[src/rtl/pmem_loader.sv]
// pmem_loader: loads a serial byte image (count, words, checksum) into program memory while holding the CPU.
module pmem_loader #(
  parameter int AW = 9,
  parameter int MAX_WORDS = 512
) (
  input  logic          CLK,
  input  logic          RST,
  input  logic          start,
  input  logic [7:0]    in_data,
  input  logic          in_valid,
  output logic          in_ready,
  output logic [AW-1:0] wr_addr,
  output logic [15:0]   wr_data,
  output logic          wr_en,
  output logic          cpu_hold,
  output logic          done,
  output logic          error
);
  typedef enum logic [3:0] {IDLE, CNT_LO, CNT_HI, W_LO, W_HI, WRITE, CSUM, DONE, ERR} state_t;
  state_t state, next;
  logic [AW-1:0] addr;
  logic [7:0] sum, lo, hi, sum_next;
  logic [15:0] rem, n;
  logic acc, restart;
  // Outputs are gated by RST so the reset cycle itself already shows idle values and drops any pending write.
  always_comb begin
    in_ready = !RST && (state inside {CNT_LO, CNT_HI, W_LO, W_HI, CSUM});
    acc = in_ready && in_valid;
    restart = start && (state inside {IDLE, DONE, ERR});
    n = {in_data, rem[7:0]};
    sum_next = sum + in_data;
    wr_en = !RST && state == WRITE;
    wr_addr = RST ? '0 : addr;
    wr_data = wr_en ? {hi, lo} : 16'h0;
    done = !RST && state == DONE;
    error = !RST && state == ERR;
    cpu_hold = RST || state != DONE;
    next = state;
    case (state)
      IDLE, DONE, ERR: next = start ? CNT_LO : state;
      CNT_LO: next = acc ? CNT_HI : state;
      CNT_HI: next = !acc ? state : n > 16'(MAX_WORDS) ? ERR : n == 16'h0 ? CSUM : W_LO;
      W_LO: next = acc ? W_HI : state;
      W_HI: next = acc ? WRITE : state;
      WRITE: next = rem == 16'h1 ? CSUM : W_LO;
      CSUM: next = !acc ? state : sum_next == 8'h0 ? DONE : ERR;
      default: next = IDLE;
    endcase
  end
  always_ff @(posedge CLK) begin
    if (RST) begin
      state <= IDLE;
      addr <= '0;
      sum <= 8'h0;
      rem <= 16'h0;
      lo <= 8'h0;
      hi <= 8'h0;
    end else begin
      state <= next;
      if (restart) begin
        addr <= '0;
        sum <= 8'h0;
      end
      if (acc) sum <= sum_next;
      if (acc && state == CNT_LO) rem[7:0] <= in_data;
      if (acc && state == CNT_HI) rem[15:8] <= in_data;
      if (acc && state == W_LO) lo <= in_data;
      if (acc && state == W_HI) hi <= in_data;
      if (state == WRITE) begin
        addr <= addr + 1'b1;
        rem <= rem - 16'h1;
      end
    end
  end
endmodule

[config.mk]
export PLATFORM = asap7
export DESIGN_NAME = pmem_loader
export DESIGN_NICKNAME = d
export VERILOG_FILES = /design/src/rtl/pmem_loader.sv
export SDC_FILE = /design/constraint.sdc
export NUM_CORES = 1
export LEC_CHECK = 0
export ABC_AREA = 1
export BUFFER_PORTS_ARGS = -buffer_cell BUFx3_ASAP7_75t_R
export CORE_MARGIN = 2
export CORE_UTILIZATION = 54
export CORNER = TC
export DETAILED_ROUTE_END_ITERATION = 10
export GPL_ROUTABILITY_DRIVEN = 0
export PLACE_DENSITY = 0.78
export SYNTH_ARGS = -nofsm -noshare
export SYNTH_HDL_FRONTEND = slang
export SYNTH_SLANG_ARGS = --single-unit
[constraint.sdc]
# times in ps, capacitances in fF
create_clock -name CLK -period 452 [get_ports CLK]
set_clock_uncertainty 5 [all_clocks]
set_input_delay 135.6 -clock CLK [delete_from_list [all_inputs] [get_ports CLK]]
set_output_delay 135.6 -clock CLK [all_outputs]
set_load 10 [all_outputs]
==> results.txt <==
The count of final hold-check violations is 0. The post-layout worst setup margin is 10.96 ps. The first global-routing pass estimated 1.778 mm of wire. The die covers 203.5 um^2. Counting stages on the worst path, the most repeated cell is AND3x1_ASAP7_75t_R. The flow ran to the end, and the final reports show no timing, DRC or antenna violations. The number of distinct library cell variants in the gate-level netlist after synthesis came out at 35. The clock latency on the worst-skew pair came out at 62 ps. The worst hold slack across all endpoints came out at 57.89 ps.

The post-synthesis share of cell area spent on full adders, half adders and majority gates came out at 0.003586. In the final routing, the length of wire on M2 measures 464 um. The aggregate global routing overflow came out at 0.

Dividing the detail-routed wire length by the instance count gives 1.776 um. The root buffer cell chosen for the clock tree is BUFx2_ASAP7_75t_R. The violation count after the first detailed-route iteration is 82. The endpoint arrival time on the critical path is 300 ps. The total length of routed M4 wires came out at 69 um. The fraction of the cycle the final worst path needs came out at 0.9758. The fraction of the core area covered by cells at the end of the flow came out at 0.6195. At the worst endpoint, the required time is 311 ps. Tracing the worst setup path back leads to its startpoint at state[0].

The launch instance of the worst register-to-register path is state[2]. The post-synthesis xor/xnor area fraction is 0.04790. The layout overhead on the synthesized area came out at 10.96%. The count of buffers added on input and output ports is 41.

The sequential-to-total area share from yosys stat is 0.2715. The aggregate negative setup slack came out at 0 ps. The dominant combinational cell family by area after synthesis is simple AND/OR/NAND/NOR gates. TritonCTS built the clock tree. Entering global routing, the biggest net connects 33 pins. The DRC violations left is 0. The total clock sinks came out at 53. The hold path startpoint is rem[11]. The fraction of power spent switching nets came out at 0.4471. 0 antenna diodes ended up in the layout. The clock passes through at most 2 buffers.

The number of nets in the synthesized netlist came out at 510. The die is 14.27 um tall. The clock period minus final worst setup slack is 441.0 ps. The delay of the slowest critical-path stage came out at 76 ps. Traced cell by cell, the critical path runs through INVx3, AND3x1, AND3x1, BUFx6f, AND2x2, BUFx3. Summed over all nets, wire length on M3 after detailed routing comes to 518 um. The count of maximum capacitance violations came out at 0.

The number of setup violations in the final report came out at 0. The footprint of the multi-input gates came out at 36.49 um^2. Of the total synthesized cell area, the portion taken by AND, OR, NAND and NOR gates is 0.3135. Setup repair after global routing left no endpoint under its margin. The internal portion of total power is 322.0 uW. The layout net count is 545. The number of global-route vias before repair is 3,707.

The count of nets left with antenna violations after detail routing came out at 0. The ratio of routed vias to standard cells came out at 6.577. The routed design has 1.078 mm of wire. In this run the worst hold path is classified as flip-flop to flip-flop.

The synthesis warning total came out at 1. The number of vias in the routed layout came out at 3,992. The uppermost metal layer occupied by signal nets is M5.

The synthesized cell area came out at 56.92 um^2. Across every metal layer, demand over resource in global routing totals 0.06371. The number of flip-flops and latches in the synthesized netlist is 53. Timing would allow up to 2267 MHz. The predominant post-synthesis flop cell is DFFHQNx1_ASAP7_75t_R. The number of buffers and inverters on the critical path is 3. The kind of end point of the critical path is a primary output.

The startpoint kind of the worst setup timing path is a flip-flop. The chip width is 14.27 um. The detailed placer's ending HPWL is 847.6 um. The fraction of final layout cells with drive strength greater than 1 is 0.2927.

In this run the power density over the cells is 9224 nW/um^2. The leakage power came out at 60.97 nW. The floorplan has 37 rows. The number of H-tree levels came out at 2. The mean post-synth cell area came out at 0.1145 um^2.

Measured against its own limit, the worst slew margin works out to 0.6179. For this configuration, the core starts out at a cell density of 0.5583. The kind of critical path is flip-flop to primary output.

The combinational cell fraction of total power is 0.552. In the final layout, flip-flops and latches occupy 15.48 um^2. The share of total power dissipated in sequential elements is 0.323. The analysis attributes to net switching a power of 260.5 uW. The count of mapped cells out of synthesis came out at 497.

Timing analysis after detailed placement gives a worst setup slack of 29.64 ps. The compound-gate portion of the synthesized area came out at 0.2669. Of all flip-flops after synthesis, the portion carrying an async set or reset was 0. The library cell contributing the largest single delay on the critical path is DFFHQNx2_ASAP7_75t_R. The max-slew violation total from the final report came out at 0. The clock-pin slew on the worst setup and hold paths is 55 ps. The gate family responsible for the most delay along the worst path is simple AND/OR/NAND/NOR gates. The share of power burned in the clock network is 0.125. Fill cells in the final layout number 552. In this run the count of I/O pins placed on the die edge is 42. For this run, the detailed router's first-pass iteration total came to 4. The largest driver fanout on the critical path is 18.

The floorplan step defined a core boundary enclosing 102.0 um^2. The total CTS buffers came out at 5. The transition time at the pin with the least slew margin is 122.3 ps. The largest voltage drop on the vdd net came out at 3.277 mV.
==> per-stage QoR <==
step	std cells	total power, mW	area, um^2
global placement	598	0.5082	62.04
detailed placement	598	0.5125	62.04
global route	607	0.6023	63.16
CTS	607	0.5808	63.10
floorplan	497	0.4836	57.68
finish	607	0.5826	63.16
==> flip-flops by register name, summed over array words and instances (netlist names) <==
register  count
lo            8
addr          9
hi            8
state         4
sum           8
rem          16
==> Yosys cell counts (all sizes together) (5+ instances only) <==
cell type,n,area [um^2]
OA211,8,0.9331
NAND3,5,0.8019
OA21,12,1.225
AND3,23,2.012
NOR2,56,4.957
AOI21,37,4.316
AO21,38,3.324
AND4,7,0.7144
OAI21,24,2.799
XOR2,15,2.406
BUF,21,1.954
AOI211,8,1.400
INV,77,3.543
AND2,47,4.287
DFFHQN,53,15.45
NAND2,51,4.695
==> what timing repair did <==
action | 4_1_cts | 5_1_grt
setup endpoints to repair | 16 | 16
gates resized for setup | 1 | 3
setup buffers | 1 | 0
hold buffers | 0 | 0
pin swaps | 0 | 0
==> cells in the final DEF, fill, tap and decap left out, types with 3 or more instances in the layout <==
cell                   n
AND2x2_ASAP7_75t_R    35
AND2x4_ASAP7_75t_R    12
AND3x1_ASAP7_75t_R    23
AND4x1_ASAP7_75t_R     7
AO21x1_ASAP7_75t_R    38
AOI211x1_ASAP7_75t_R   8
AOI21x1_ASAP7_75t_R   37
AOI22x1_ASAP7_75t_R    3
BUFx2_ASAP7_75t_R      5
BUFx3_ASAP7_75t_R     45
BUFx6f_ASAP7_75t_R     3
DFFHQNx1_ASAP7_75t_R  51
INVx1_ASAP7_75t_R     71
INVx2_ASAP7_75t_R      3
NAND2x1_ASAP7_75t_R   47
NAND2x2_ASAP7_75t_R    4
NAND3x1_ASAP7_75t_R    5
NOR2x1_ASAP7_75t_R    55
OA211x2_ASAP7_75t_R    8
OA21x2_ASAP7_75t_R    12
OAI21x1_ASAP7_75t_R   24
XOR2x2_ASAP7_75t_R    15
==> worst register-to-register path: stages, from the launching register on <==
cell and delay (ps):
DFFHQNx1_ASAP7_75t_R 75, INVx2_ASAP7_75t_R 35, NAND2x2_ASAP7_75t_R 24, NOR2x2_ASAP7_75t_R 19, OA21x2_ASAP7_75t_R 34, NAND2x2_ASAP7_75t_R 31
INVx5_ASAP7_75t_R 22, NAND2x2_ASAP7_75t_R 25, AND2x4_ASAP7_75t_R 34, INVx6_ASAP7_75t_R 15, OR2x2_ASAP7_75t_R 26, AOI21x1_ASAP7_75t_R 11
==> logic make-up after synthesis <==
logic type	after synthesis
adders and majority gates	1
AOI/OAI and AO/OA	135
buffers and inverters	98
DFF	53
xor gates and xnor gates	17
and+or+nand+nor	193
==> layer usage <==
| layer | track usage | up-vias |
|---|---|---|
| M7 | 0 | - |
| M4 | 0.01287 | 28 |
| M1 | - | 1667 |
| M2 | 0.1537 | 2134 |
| M6 | 0 | 0 |
| M5 | 0.01336 | 0 |
| M3 | 0.1274 | 163 |
==> power by group through the flow <==
stage	Sequential (mW)	Clock, mW	Combinational [mW]
after floorplan	0.191	0	0.292
after global placement	0.195	0	0.313
after detailed placement	0.195	0	0.317
after CTS	0.188	0.0724	0.321
after global routing	0.190	0.0766	0.336
final	0.188	0.0729	0.321
==> path summary, 6_finish.rpt <==
kind	endpoint	slack [ps]	cells past startpoint
setup reg to reg	rem[9]	85	11
hold / removal	rem[11]	58	1
hold reg to reg	rem[11]	58	1
setup / recovery	wr_data[4]	11	6
==> area by class of cell <==
cell class | count | area share
tap | 74 | 0.03416
multi-input combinational | 346 | 0.5778
clock buffer | 6 | 0.009003
sequential | 53 | 0.2452
clock inverter | 2 | 0.006233
inverter | 77 | 0.05656
timing repair buffer | 49 | 0.07110
Note: power is estimated with default switching activity, not from simulation.
